<file path="src/rtl/axi_lite_clint.sv">
// axi_lite_clint
//   Core-local interruptor behind an AXI-lite responder. Holds msip,
//   mtimecmp and mtime, answers single-beat reads/writes to them and drives
//   the machine timer / software interrupt lines.
//
//   Register map (offset from BASE_ADDR):
//     0x0000 msip     (bit 0 only)
//     0x4000 mtimecmp (64 bit)
//     0xBFF8 mtime    (64 bit, +1 every TICK_DIV cycles)
//
// Ports
//   clk, rstn                   clock, asynchronous active-low reset
//   aw*/w*/b*                   AXI-lite write address/data/response
//   ar*/r*                      AXI-lite read address/data
//   timer_irq                   mtime >= mtimecmp (unsigned)
//   soft_irq                    msip[0]
module axi_lite_clint #(
    parameter int unsigned              ADDR_WIDTH = 64,
    parameter int unsigned              DATA_WIDTH = 64,
    parameter logic [ADDR_WIDTH-1:0]    BASE_ADDR  = 64'h0200_0000,
    parameter int unsigned              TICK_DIV   = 1
) (
    input  logic                    clk,
    input  logic                    rstn,
    input  logic [ADDR_WIDTH-1:0]   awaddr,
    input  logic                    awvalid,
    output logic                    awready,
    input  logic [DATA_WIDTH-1:0]   wdata,
    input  logic [DATA_WIDTH/8-1:0] wstrb,
    input  logic                    wvalid,
    output logic                    wready,
    output logic [1:0]              bresp,
    output logic                    bvalid,
    input  logic                    bready,
    input  logic [ADDR_WIDTH-1:0]   araddr,
    input  logic                    arvalid,
    output logic                    arready,
    output logic [DATA_WIDTH-1:0]   rdata,
    output logic [1:0]              rresp,
    output logic                    rvalid,
    input  logic                    rready,
    output logic                    timer_irq,
    output logic                    soft_irq
);

    localparam int unsigned STRB_W = DATA_WIDTH / 8;
    localparam int unsigned PW     = (TICK_DIV > 1) ? $clog2(TICK_DIV) : 1;

    localparam logic [15:0] OFF_MSIP     = 16'h0000;
    localparam logic [15:0] OFF_MTIMECMP = 16'h4000;
    localparam logic [15:0] OFF_MTIME    = 16'hBFF8;

    localparam logic [1:0] RESP_OKAY   = 2'b00;
    localparam logic [1:0] RESP_SLVERR = 2'b10;
    localparam logic [1:0] RESP_DECERR = 2'b11;

    typedef enum logic [1:0] {SEL_NONE, SEL_MSIP, SEL_MTIMECMP, SEL_MTIME} sel_e;
    typedef enum logic {W_IDLE, W_RESP} wstate_e;
    typedef enum logic {R_IDLE, R_DATA} rstate_e;

    function automatic sel_e decode_sel(input logic [ADDR_WIDTH-1:0] a);
        if (a[ADDR_WIDTH-1:16] != BASE_ADDR[ADDR_WIDTH-1:16]) return SEL_NONE;
        case (a[15:0])
            OFF_MSIP:     return SEL_MSIP;
            OFF_MTIMECMP: return SEL_MTIMECMP;
            OFF_MTIME:    return SEL_MTIME;
            default:      return SEL_NONE;
        endcase
    endfunction

    // Misalignment is reported as SLVERR anywhere, ahead of decode misses.
    function automatic logic [1:0] decode_resp(input logic [ADDR_WIDTH-1:0] a,
                                               input sel_e s);
        if (a[2:0] != 3'b000) return RESP_SLVERR;
        if (s == SEL_NONE)    return RESP_DECERR;
        return RESP_OKAY;
    endfunction

    function automatic logic [DATA_WIDTH-1:0] merge(input logic [DATA_WIDTH-1:0] old,
                                                    input logic [DATA_WIDTH-1:0] data,
                                                    input logic [STRB_W-1:0]     strb);
        logic [DATA_WIDTH-1:0] m;
        m = old;
        for (int unsigned i = 0; i < STRB_W; i++) begin
            if (strb[i]) m[8*i +: 8] = data[8*i +: 8];
        end
        return m;
    endfunction

    wstate_e                wstate_q, wstate_d;
    rstate_e                rstate_q, rstate_d;
    logic [1:0]             bresp_q, bresp_d;
    logic [1:0]             rresp_q, rresp_d;
    logic [DATA_WIDTH-1:0]  rdata_q, rdata_d;
    logic [DATA_WIDTH-1:0]  mtime_q, mtime_d;
    logic [DATA_WIDTH-1:0]  mtimecmp_q, mtimecmp_d;
    logic                   msip_q, msip_d;
    logic [PW-1:0]          presc_q, presc_d;

    sel_e                   wsel, rsel;
    logic [1:0]             wresp_dec, rresp_dec;
    logic                   whs;
    logic                   tick;
    logic [DATA_WIDTH-1:0]  rd_val;

    always_comb begin
        wsel      = decode_sel(awaddr);
        rsel      = decode_sel(araddr);
        wresp_dec = decode_resp(awaddr, wsel);
        rresp_dec = decode_resp(araddr, rsel);
    end

    // Write channel: AW and W are only taken together.
    always_comb begin
        wstate_d = wstate_q;
        bresp_d  = bresp_q;
        awready  = 1'b0;
        wready   = 1'b0;
        bvalid   = 1'b0;
        whs      = 1'b0;
        case (wstate_q)
            W_IDLE: begin
                awready = awvalid & wvalid;
                wready  = awvalid & wvalid;
                if (awvalid && wvalid) begin
                    whs      = 1'b1;
                    bresp_d  = wresp_dec;
                    wstate_d = W_RESP;
                end
            end
            W_RESP: begin
                bvalid = 1'b1;
                if (bready) wstate_d = W_IDLE;
            end
        endcase
    end

    always_comb begin
        rd_val = '0;
        case (rsel)
            SEL_MSIP:     rd_val[0] = msip_q;
            SEL_MTIMECMP: rd_val    = mtimecmp_q;
            SEL_MTIME:    rd_val    = mtime_q;
            default:      rd_val    = '0;
        endcase
    end

    // Read channel: data is captured from register state before the edge,
    // so a same-cycle write to the same register is not visible.
    always_comb begin
        rstate_d = rstate_q;
        rresp_d  = rresp_q;
        rdata_d  = rdata_q;
        arready  = 1'b0;
        rvalid   = 1'b0;
        case (rstate_q)
            R_IDLE: begin
                arready = 1'b1;
                if (arvalid) begin
                    rresp_d  = rresp_dec;
                    rdata_d  = (rresp_dec == RESP_OKAY) ? rd_val : '0;
                    rstate_d = R_DATA;
                end
            end
            R_DATA: begin
                rvalid = 1'b1;
                if (rready) rstate_d = R_IDLE;
            end
        endcase
    end

    // Timebase and register updates; a write to mtime overrides the tick.
    always_comb begin
        tick       = (presc_q == PW'(TICK_DIV - 1));
        presc_d    = tick ? '0 : presc_q + 1'b1;
        mtime_d    = tick ? mtime_q + DATA_WIDTH'(1) : mtime_q;
        mtimecmp_d = mtimecmp_q;
        msip_d     = msip_q;
        if (whs && (wresp_dec == RESP_OKAY)) begin
            case (wsel)
                SEL_MSIP:     if (wstrb[0]) msip_d = wdata[0];
                SEL_MTIMECMP: mtimecmp_d = merge(mtimecmp_q, wdata, wstrb);
                SEL_MTIME:    mtime_d    = merge(mtime_q, wdata, wstrb);
                default:      ;
            endcase
        end
    end

    always_ff @(posedge clk or negedge rstn) begin
        if (!rstn) begin
            wstate_q   <= W_IDLE;
            rstate_q   <= R_IDLE;
            bresp_q    <= '0;
            rresp_q    <= '0;
            rdata_q    <= '0;
            mtime_q    <= '0;
            mtimecmp_q <= '1;
            msip_q     <= 1'b0;
            presc_q    <= '0;
        end else begin
            wstate_q   <= wstate_d;
            rstate_q   <= rstate_d;
            bresp_q    <= bresp_d;
            rresp_q    <= rresp_d;
            rdata_q    <= rdata_d;
            mtime_q    <= mtime_d;
            mtimecmp_q <= mtimecmp_d;
            msip_q     <= msip_d;
            presc_q    <= presc_d;
        end
    end

    assign bresp     = bresp_q;
    assign rresp     = rresp_q;
    assign rdata     = rdata_q;
    assign timer_irq = (mtime_q >= mtimecmp_q);
    assign soft_irq  = msip_q;

endmodule

</file>
<file path="config.mk">
export PLATFORM = asap7
export DESIGN_NAME = axi_lite_clint
export DESIGN_NICKNAME = d
export VERILOG_FILES = /design/src/rtl/axi_lite_clint.sv
export SDC_FILE = /design/constraint.sdc
export NUM_CORES = 1
export LEC_CHECK = 0
export BUFFER_PORTS_ARGS = -buffer_cell BUFx2_ASAP7_75t_R
export CAP_MARGIN = 10
export CORE_ASPECT_RATIO = 0.8
export CORE_MARGIN = 2.5
export CORE_UTILIZATION = 30
export CORNER = BC
export CTS_CLUSTER_SIZE = 40
export DETAILED_ROUTE_END_ITERATION = 10
export GPL_TIMING_DRIVEN = 0
export PLACE_DENSITY = 0.55
export RECOVER_POWER = 100
export SETUP_SLACK_MARGIN = 50.0
export SLEW_MARGIN = 5
export SYNTH_ARGS = -nofsm -noshare
export SYNTH_HDL_FRONTEND = slang
export SYNTH_SLANG_ARGS = --single-unit
</file>
<file path="constraint.sdc">
# times in ps, capacitances in fF
create_clock -name clk -period 720 [get_ports clk]
set_input_delay 72 -clock clk [delete_from_list [all_inputs] [get_ports clk]]
set_output_delay 72 -clock clk [all_outputs]
set_load 10 [all_outputs]
</file>
<file path="asap7_excerpts/config.mk">
# Some lines of asap7/config.mk
# A value set with ?= is a default, which the design's own settings replace.
export DONT_USE_CELLS          = *x1p*_ASAP7* *xp*_ASAP7*
export DONT_USE_CELLS          += SDF* ICG*
export MIN_ROUTING_LAYER       ?= M2
export MIN_CLK_ROUTING_LAYER   ?= M4
export MAX_ROUTING_LAYER       ?= M7
</file>
<file path="asap7_excerpts/tech.lef">
# Some lines of asap7/lef/asap7_tech_1x_201209.lef
LAYER M2
  TYPE ROUTING ;
  DIRECTION HORIZONTAL ;
  WIDTH 0.018 ;
  PITCH 0.045 0.036 ;
END M2
LAYER M3
  TYPE ROUTING ;
  DIRECTION VERTICAL ;
  PITCH 0.036 ;
  WIDTH 0.018 ;
END M3
LAYER M4
  TYPE ROUTING ;
  DIRECTION HORIZONTAL ;
  PITCH 0.048 ;
  WIDTH 0.024 ;
END M4
LAYER M5
  TYPE ROUTING ;
  DIRECTION VERTICAL ;
  PITCH 0.048 ;
  WIDTH 0.024 ;
END M5
LAYER M6
  TYPE ROUTING ;
  DIRECTION HORIZONTAL ;
  PITCH 0.064 ;
  WIDTH 0.032 ;
END M6
LAYER M7
  TYPE ROUTING ;
  DIRECTION VERTICAL ;
  PITCH 0.064 ;
  WIDTH 0.032 ;
  TYPE ROUTING ;
  DIRECTION VERTICAL ;
END M7
# Some lines of asap7/lef/asap7sc7p5t_28_R_1x_220121a.lef
SITE asap7sc7p5t
  CLASS CORE ;
  SIZE 0.054 BY 0.270 ;
END asap7sc7p5t
</file>
<file path="asap7_excerpts/setRC.tcl">
# Some lines of asap7/setRC.tcl
# kohm/um and fF/um, for estimates until the routed wires are extracted.
set_layer_rc -layer M2 -resistance 4.62311E-02 -capacitance 1.84542E-01
set_layer_rc -layer M3 -resistance 3.63251E-02 -capacitance 1.53955E-01
set_layer_rc -layer M4 -resistance 2.03083E-02 -capacitance 1.89434E-01
set_layer_rc -layer M5 -resistance 1.93005E-02 -capacitance 1.71593E-01
set_layer_rc -layer M6 -resistance 1.18619E-02 -capacitance 1.76146E-01
set_layer_rc -layer M7 -resistance 1.25311E-02 -capacitance 1.47030E-01
set_wire_rc -signal -resistance 3.23151E-02 -capacitance 1.73323E-01
set_wire_rc -clock -resistance 5.13971E-02 -capacitance 1.44549E-01
</file>
<file path="asap7_excerpts/cells.lib">
/* Excerpt of the cell library that the flow read, with its values unchanged. It holds, for a
   selection of cell families, the type with the most instances after synthesis. Some cells of the
   worst setup path after synthesis are included. Delay tables are given for some arcs of that path.
   Units and nominal conditions, the same in each file, are given once. Other cells, attributes and
   tables are omitted. */
/* asap7/lib/NLDM/asap7sc7p5t_AO_RVT_FF_nldm_211120.lib.gz */
library (asap7sc7p5t_AO_RVT_FF_nldm_211120) {
  delay_model : table_lookup;
  capacitive_load_unit (1,ff);
  leakage_power_unit : "1pW";
  time_unit : "1ps";
  voltage_unit : "1V";
  nom_temperature : 0;
  nom_voltage : 0.77;
  operating_conditions (PVT_0P77V_0C) {
    process : 1;
    temperature : 0;
    voltage : 0.77;
  }
  lu_table_template (delay_template_7x7_x1) {
    variable_1 : input_net_transition;
    variable_2 : total_output_net_capacitance;
  }
  cell (AO21x1_ASAP7_75t_R) {
    area : 0.08748;
    leakage_power () {
      value : 82.0151;
    }
    pin (Y) {
      direction : output;
      function : "(A1 * A2) + (B)";
      timing () {
        related_pin : "A1";
        timing_sense : positive_unate;
        timing_type : combinational;
        cell_fall (delay_template_7x7_x1) {
          index_1 ("5, 10, 20, 40, 80, 160, 320");
          index_2 ("0.72, 1.44, 2.88, 5.76, 11.52, 23.04, 46.08");
          values ( \
            "14.2571, 16.4411, 20.2241, 27.1479, 40.5492, 67.1766, 120.356", \
            "15.7496, 17.9323, 21.7202, 28.649, 42.0583, 68.6894, 121.87", \
            "18.6259, 20.8265, 24.6215, 31.5558, 44.9752, 71.6158, 124.8", \
            "22.8343, 25.0844, 28.9883, 36.0342, 49.4996, 76.1285, 129.303", \
            "28.8652, 31.261, 35.103, 42.2648, 55.7363, 82.5066, 135.692", \
            "37.7409, 40.306, 44.4185, 51.5643, 65.0574, 91.8543, 145.171", \
            "51.3679, 54.197, 58.655, 65.942, 79.5256, 106.239, 159.547" \
          );
        }
      }
    }
    pin (A1) {
      direction : input;
      capacitance : 0.620008;
      rise_capacitance : 0.620008;
      fall_capacitance : 0.611597;
    }
    pin (A2) {
      direction : input;
      capacitance : 0.634173;
      rise_capacitance : 0.634173;
      fall_capacitance : 0.634001;
    }
    pin (B) {
      direction : input;
      capacitance : 0.634463;
      rise_capacitance : 0.626818;
      fall_capacitance : 0.634463;
    }
  }
}
/* asap7/lib/NLDM/asap7sc7p5t_INVBUF_RVT_FF_nldm_220122.lib.gz */
library (asap7sc7p5t_INVBUF_RVT_FF_nldm_211120) {
  cell (INVx1_ASAP7_75t_R) {
    area : 0.04374;
    leakage_power () {
      value : 32.6162;
    }
    pin (Y) {
      direction : output;
      function : "!A";
    }
    pin (A) {
      direction : input;
      capacitance : 0.683716;
      rise_capacitance : 0.683678;
      fall_capacitance : 0.683716;
    }
  }
}
/* asap7/lib/NLDM/asap7sc7p5t_SIMPLE_RVT_FF_nldm_211120.lib.gz */
library (asap7sc7p5t_SIMPLE_RVT_FF_nldm_250407) {
  lu_table_template (delay_template_7x7) {
    variable_1 : input_net_transition;
    variable_2 : total_output_net_capacitance;
  }
  cell (OR2x2_ASAP7_75t_R) {
    area : 0.08748;
    pin (Y) {
      direction : output;
      function : "(A) + (B)";
      timing () {
        related_pin : "A";
        timing_sense : positive_unate;
        timing_type : combinational;
        cell_fall (delay_template_7x7) {
          index_1 ("5, 10, 20, 40, 80, 160, 320");
          index_2 ("1.44, 2.88, 5.76, 11.52, 23.04, 46.08, 92.16");
          values ( \
            "16.6202, 19.0773, 23.1727, 30.3887, 44.0183, 70.8838, 124.417", \
            "17.8061, 20.2612, 24.362, 31.584, 45.2245, 72.0898, 125.627", \
            "20.041, 22.4971, 26.5933, 33.8285, 47.4623, 74.31, 127.844", \
            "23.4809, 26.0188, 30.2268, 37.5396, 51.2088, 78.0433, 131.603", \
            "28.4383, 31.1127, 35.4661, 42.9243, 56.6673, 83.543, 137.121", \
            "35.5634, 38.444, 43.0284, 50.6756, 64.5327, 91.4871, 145.055", \
            "45.8059, 49.0244, 54.0396, 62.037, 76.1454, 103.123, 156.634" \
          );
        }
      }
    }
    pin (A) {
      direction : input;
      capacitance : 0.574119;
      rise_capacitance : 0.561511;
      fall_capacitance : 0.574119;
    }
    pin (B) {
      direction : input;
      capacitance : 0.572042;
      rise_capacitance : 0.572042;
      fall_capacitance : 0.571471;
    }
  }
}
/* asap7/lib/NLDM/asap7sc7p5t_SEQ_RVT_FF_nldm_220123.lib */
library (asap7sc7p5t_SEQ_RVT_FF_nldm_220123) {
  cell (DFFASRHQNx1_ASAP7_75t_R) {
    area : 0.37908;
    leakage_power () {
      value : 190.671;
    }
    pin (QN) {
      direction : output;
      function : "IQN";
    }
    pin (CLK) {
      direction : input;
      capacitance : 0.503152;
      rise_capacitance : 0.503152;
      fall_capacitance : 0.502958;
    }
    pin (D) {
      direction : input;
      capacitance : 0.623429;
      rise_capacitance : 0.623429;
      fall_capacitance : 0.620511;
    }
    pin (RESETN) {
      direction : input;
      capacitance : 0.802909;
      rise_capacitance : 0.802909;
      fall_capacitance : 0.800303;
    }
    pin (SETN) {
      direction : input;
      capacitance : 1.16446;
      rise_capacitance : 1.16211;
      fall_capacitance : 1.16446;
    }
    ff (IQN,IQNN) {
      clear : "!SETN";
      clocked_on : "CLK";
      next_state : "!D";
      preset : "!RESETN";
    }
  }
}
</file>
* Word level (Yosys, flattened, before mapping)
Cells that the tools add are included.
** Word-level totals
- Register bits after elaboration :: 200
- Latch bits :: 0
- RAM bits :: 0
- Bits in read-only memories :: 0
- Input port bits :: 207
- Output and inout bits :: 75
- Logic and storage cells :: 118
- Memories :: 0
** Operators by class
- Add/sub/neg operators :: 2
- Multipliers :: 0
- Div/mod/pow operators :: 0
- Magnitude comparators :: 1
- Equal/unequal tests :: 20
- Shift-type cells :: 0
- Multiplexer cells :: 48
- Bitwise logic cells :: 3
- Reductions and logical operators :: 21
** Operators with widths (count)
- 64-bit two-way mux :: 4
- 63-bit one-hot mux with 2 select lines :: 1
- 48-bit by 10-bit != test with 1-bit output (second input constant) :: 2
- 64-bit by 1-bit adder with 64-bit output (second input constant) :: 1
- 64-bit >= comparator :: 1
- 8-bit two-way mux :: 8
- 16-bit by 15-bit equality test with 1-bit output (second input constant) :: 2
- 16-bit equality test (second input constant) :: 2
- 16-bit zero test :: 2
- 3-bit AND reduction :: 9
- 2-bit two-way mux :: 12
- 3-bit != test (second input constant) :: 8
- 1-bit two-way mux :: 18
- 2-bit one-hot mux with 3 select lines :: 2
- 2-bit equality test (second input constant) :: 4
- 2-bit zero test :: 4
- 3-bit nonzero test :: 2
- 2-bit by 1-bit equality test with 1-bit output (second input constant) :: 2
- 1-bit one-hot mux with 2 select lines :: 2
- 2-bit AND reduction :: 2
- 1-bit one-hot mux with 3 select lines :: 1
- 1-bit logical AND :: 2
- 1-bit NOT :: 2
- 1-bit adder (second input constant) :: 1
- 1-bit bitwise AND :: 1

* Logic depth before layout (Yosys ltp)
- Depth in word-level cells :: 11
- Gate-level depth with buffers :: 13

* Worst setup path before layout
OpenSTA, ideal clock, no wires.
- Path kind :: input port to flip-flop
- From :: in awaddr[16]
- To :: reg mtime_q[48]
- Arrival time :: 302.6 ps
- Slack :: 401.8 ps
- Stages on the path :: 11
- Cells stage by stage :: OR4x1 > OR5x1 > OR3x1 > OR3x1 > BUFx2 > OR2x2 > BUFx3 > BUFx2 > BUFx6f > AO21x1 > AOI22x1
** On the way
- Cells in the longest elaborated chain, start to end :: 11
- Elaborated cells between the ends (all ways) :: 15
- Classes of those cells :: 3 x eq/ne; 9 x mux; 3 x reduce/logical
** Ends and longest elaborated chain
- start, declared :: line 25 : input logic [ADDR_WIDTH-1:0] awaddr,
- 48-bit by 10-bit != test with 1-bit output (*) :: line 62 : if (a[ADDR_WIDTH-1:16] != BASE_ADDR[ADDR_WIDTH-1:16]) return SEL_NONE;
- 1-bit two-way mux (*) :: line 62
- 2-bit two-way mux (*) :: line 63 : case (a[15:0])
- 2-bit zero test :: line 75 : if (s == SEL_NONE) return RESP_DECERR;
- 1-bit two-way mux (2 in series) :: line 75
- 2-bit two-way mux :: line 76 : return RESP_OKAY;
- 2-bit two-way mux :: line 75
- 2-bit zero test :: line 179 : if (whs && (wresp_dec == RESP_OKAY)) begin
- 1-bit logical AND :: line 179
- 3-bit != test (no source line) / 64-bit two-way mux (equally long branches)
- end signal, assigned :: line 206 : mtime_q <= mtime_d;
- end, declared :: line 95 : logic [DATA_WIDTH-1:0] mtime_q, mtime_d;
Every way passes the cells marked *; elsewhere a longest branch is shown, timed or not. The select of a mux whose other input is x is not followed.
A chain may end at the register's enable or synchronous reset.

* Worst setup path in the final report
- From :: reg mtime_q[54]
- To :: out timer_irq
** On the way
- Cells in the longest elaborated chain, start to end :: 1
** Ends and longest elaborated chain
- 64-bit >= comparator :: line 216 : assign timer_irq = (mtime_q >= mtimecmp_q);
- end, declared :: line 42 : output logic timer_irq,
Every way passes these cells.

* Use of the excerpt's cells after synthesis
** Instances and area
- DFFASRHQNx1 :: count 199, area of all instances 75.437 µm²
- INVx1 :: count 187, area of all instances 8.179 µm²
- AO21x1 :: count 128, area of all instances 11.197 µm²
- OR2x2 :: count 15, area of all instances 1.312 µm²
- types not in the excerpt (32) :: count 883, area of all instances 93.327 µm²
- all cells :: count 1412, area of all instances 189.453 µm²

* Cell delays on the worst setup path before layout
OpenSTA, ideal clock, no wires.
** Launch
- Path kind :: input port to flip-flop
- Input arrival :: 72.0 ps
** Arc by arc
- OR4x1 :: pins D -> Y, transitions fall -> fall, input transition 0.0 ps, fanout 1, load capacitance 0.56 fF, arc delay 24.0 ps, arrival at the output 96.0 ps
- OR5x1 :: pins E -> Y, transitions fall -> fall, input transition 9.1 ps, fanout 1, load capacitance 0.65 fF, arc delay 31.9 ps, arrival at the output 127.9 ps
- OR3x1 :: pins C -> Y, transitions fall -> fall, input transition 10.9 ps, fanout 2, load capacitance 2.00 fF, arc delay 25.0 ps, arrival at the output 152.9 ps
- OR3x1 :: pins C -> Y, transitions fall -> fall, input transition 14.8 ps, fanout 1, load capacitance 0.58 fF, arc delay 20.9 ps, arrival at the output 173.9 ps
- BUFx2 :: pins A -> Y, transitions fall -> fall, input transition 7.9 ps, fanout 8, load capacitance 5.38 fF, arc delay 19.9 ps, arrival at the output 193.7 ps
- OR2x2 :: pins A -> Y, transitions fall -> fall, input transition 16.4 ps, fanout 1, load capacitance 0.69 fF, arc delay 18.0 ps, arrival at the output 211.7 ps
- BUFx3 :: pins A -> Y, transitions fall -> fall, input transition 6.3 ps, fanout 9, load capacitance 5.75 fF, arc delay 16.9 ps, arrival at the output 228.6 ps
- BUFx2 :: pins A -> Y, transitions fall -> fall, input transition 12.7 ps, fanout 10, load capacitance 8.18 fF, arc delay 24.8 ps, arrival at the output 253.4 ps
- BUFx6f :: pins A -> Y, transitions fall -> fall, input transition 23.1 ps, fanout 10, load capacitance 10.98 fF, arc delay 21.3 ps, arrival at the output 274.7 ps
- AO21x1 :: pins A1 -> Y, transitions fall -> fall, input transition 13.1 ps, fanout 1, load capacitance 1.10 fF, arc delay 17.8 ps, arrival at the output 292.5 ps
- AOI22x1 :: pins B1 -> Y, transitions fall -> rise, input transition 9.1 ps, fanout 1, load capacitance 0.62 fF, arc delay 10.1 ps, arrival at the output 302.6 ps
** End of the path
- Arrival time :: 302.6 ps
- Required time :: 704.4 ps
- Slack :: 401.8 ps

==> summary.md <==
| Metric | Value |
|---|---|
| Worst hold path type | in -> reg |
| Fillers | 3245 |
| Synth Register Bits | 199 |
| Crit-path cells | XNOR2x2, OA211x2, OA211x2, AO221x1, AO221x1, AO21x1, AO21x1, BUFx2 |
| CTS H-Tree Depth | 4 |
| Ranking of synthesized cells by area | DFFASRHQNx1, AO21x1, OR3x1 |
| Ports | 282 |
| Hold Vio Cnt, Final | 0 |
| Max Root-Sink Buffers | 2 |
| PostCTS Resize Cnt | 0 |
| Pre-antenna DRT Iters | 4 |
| Synth area leader | DFFASRHQNx1 |
| Final max-slew violation count | 0 |
| Fraction of layout cells with a size suffix above 1 | 35.3% |
| Vias in the first global route | 14.3k |
| Setup TNS | 0 ps |
| Leak | 130 nW |
| Primary FF master, synth | DFFASRHQNx1 |
| Status | complete, no violations |
| Cell Int Power | 0.000701 W |
| Drt drc | 0 |
| Setup bufs post-CTS | 0 |
| Clock transition at path regs | 12 ps |
| Simple-gate share of the synthesized area | 18.0% |
| Post-synth top cells | DFFASRHQNx1, INVx1, AO21x1 |
| Fin worst setup slack | 334 ps |
| Gate power share | 26.6% |
| Initial Util | 30.5% |
| Vias per Instance | 7.74 |
| Clk pwr share | 39.0% |
| HPWL Detailed | 5170 um |
| Data arrival, critical path | 314 ps |
| DIE AREA | 909 um^2 |
| Tmin final | 386 ps |
| Worst Tran Pin Value | 298 ps |
| Post-synthesis xor/xnor area fraction | 3.39% |
| Fraction of registers with async set/reset | 100% |
| Worst VDD drop | 2480 uV |
| Adder-cell area share of the yosys netlist | 1.04% |
| Core Area | 620 um^2 |
| Fmax | 2.59 GHz |
| Syn-to-layout area delta | 22.0% |
| Number of synthesis warnings | 1 |
| Worst skew pair latency | 70 ps |
| Seq/Total Area, Yosys | 39.8% |
| Final setup vio count | 0 |
| Post-synth cell types | 36 |
| Critical path fanouts, max | 6 |
| Yosys top cell area share | 39.8% |
| RSZ-0062 raised after global routing | false |
| First-pass GRT wire length | 9350 um |
| Wirelength, routed | 6570 um |
| Setup Skew | 13.5 ps |
| CTS tree | built |
| Critical Path RT | 648 ps |
| Post-placement cell count | 2096 |
| ANT cells | 0 |
| Crit-path slowest cell | DFFASRHQNx1 |
| Pin count of the biggest net entering global routing | 65 |
| Count leader, synth | DFFASRHQNx1 |
| Final period util | 53.6% |
| Power per cell area | 4790 mW/mm^2 |
| Mapped Area | 189 um^2 |
| Relative slew slack | 6.92% |
| Hold-fix buffers, CTS | 0 |
| Crit Path Category | reg -> out |
| Switch share | 36.7% |
| CTS root buf | BUFx8 |
| Mapped Avg Cell Area | 0.134 um^2 |
| Die H | 27.5 um |
| Initial DRC count | 359 |
| Non-filler cells, final | 2126 |
| GP Congestion | 0.598 |
| Core Rows | 82 |
| Total Routing Usage GR | 8.47% |
| Final Power | 0.00111 W |
| Flop pwr share | 34.4% |
| Wire per inst | 3.09 um |
| Pre-CTS WS | 349 ps |
| CP Capture Type | output pin |
| Maxcap violations | 0 |
| Mapped Cells | 1412 |
| Main combinational cell family by area after synthesis | compound AO/OA/AOI/OAI gates |
| Startpoint types | flip-flop |
| Slowest stage delay, CP | 59 ps |
| Total gr overflow | 0 |
| Total Nets Final | 2116 |
| Net load switching power | 0.000406 W |
| PortBufs | 277 |
| Post-synthesis compound-gate area fraction | 29.2% |
| Clock tree sinks | 199 |
| CTS buffer count | 17 |
| Die width | 33.1 um |
| Antenna-violating nets left | 0 |
| Vias | 16.5k |
## logic make-up after synthesis
logic type      after synthesis
compound gates              500
flops                       199
xor+xnor                     40
other cells                   1
fa+ha+maj                    15
buf+inv                     287
simple gates                370
## power by group through the flow
stage	Clock, W	Sequential [W]	Combinational (W)
detailed placement	0	0.000388	0.000301
CTS	0.000438	0.000382	0.000302
finish	0.000432	0.000381	0.000295
global placement	0	0.000390	0.000298
global route	0.000453	0.000384	0.000308
floorplan	0	0.000385	0.000202
## state kept, by name, summed over array words and instances (netlist names)
signal,flops
soft_irq,1
rstate_q,1
mtimecmp_q,64
rdata,64
rresp,2
bresp,2
wstate_q,1
mtime_q,64
## layer usage
layer,vias to the layer above,wire [um],GRT usage [%]
M3,1265,2700,14.2
M7,-,0,0
M1,5810,-,-
M6,0,1,0
M4,158,1010,5.38
M2,9213,2580,19.6
M5,4,281,2.83
## area by class of cell
cell class	count	area, um^2	area share (%)
Multi-Input combinational cell	925	98.0	42.4
Sequential cell	199	75.4	32.6
Timing Repair Buffer	280	20.4	8.83
Tie cell	199	8.70	3.77
Inverter	187	8.18	3.54
Buffer	100	7.44	3.22
Clock buffer	24	6.49	2.81
Tap cell	206	6.01	2.60
Clock inverter	6	0.481	0.208
## worst paths after layout
check / start / to / slack, ps / cells after the start
worst min register to register: rresp[0] / rresp[0] / 39 / 1
max in group asynchronous: rstn / mtimecmp_q[6] / 406 / 3
worst max-delay path: mtime_q[54] / timer_irq / 334 / 8
worst max register to register: mtime_q[2] / mtime_q[61] / 361 / 12
min in group asynchronous: rstn / rdata[40] / 28 / 1
worst min-delay path: rready / rstate_q / 17 / 3
## metrics by stage
stage	area, um^2	hold WS (ps)	util [%]
after floorplan	198	36.9	-
after global placement	224	38.3	36.2
after detailed placement	225	38.6	36.3
after CTS	232	11.0	37.4
after global routing	231	13.1	37.2
final	231	17.3	37.2
## worst max-delay path: cells and delay by family, from the launching register on
| kind | cells | cell delay (ps) |
|---|---|---|
| flops | 1 | 59 |
| xor+xnor | 1 | 31 |
| compound gates | 6 | 134 |
| buf+inv | 1 | 25 |
## cells in the final DEF (no fill, tap or decap), types with 23 or more instances in the layout
| master | n |
|---|---|
| NOR2x1 | 35 |
| OR4x1 | 46 |
| INVx1 | 187 |
| OA211x2 | 80 |
| TIEHIx1 | 199 |
| OR3x1 | 125 |
| BUFx2 | 379 |
| NAND2x1 | 71 |
| AOI22x1 | 23 |
| AO22x1 | 47 |
| AO21x1 | 128 |
| AOI21x1 | 82 |
| XNOR2x2 | 30 |
| DFFASRHQNx1 | 199 |
| OA21x2 | 93 |
(Power assumes the default switching activity.)
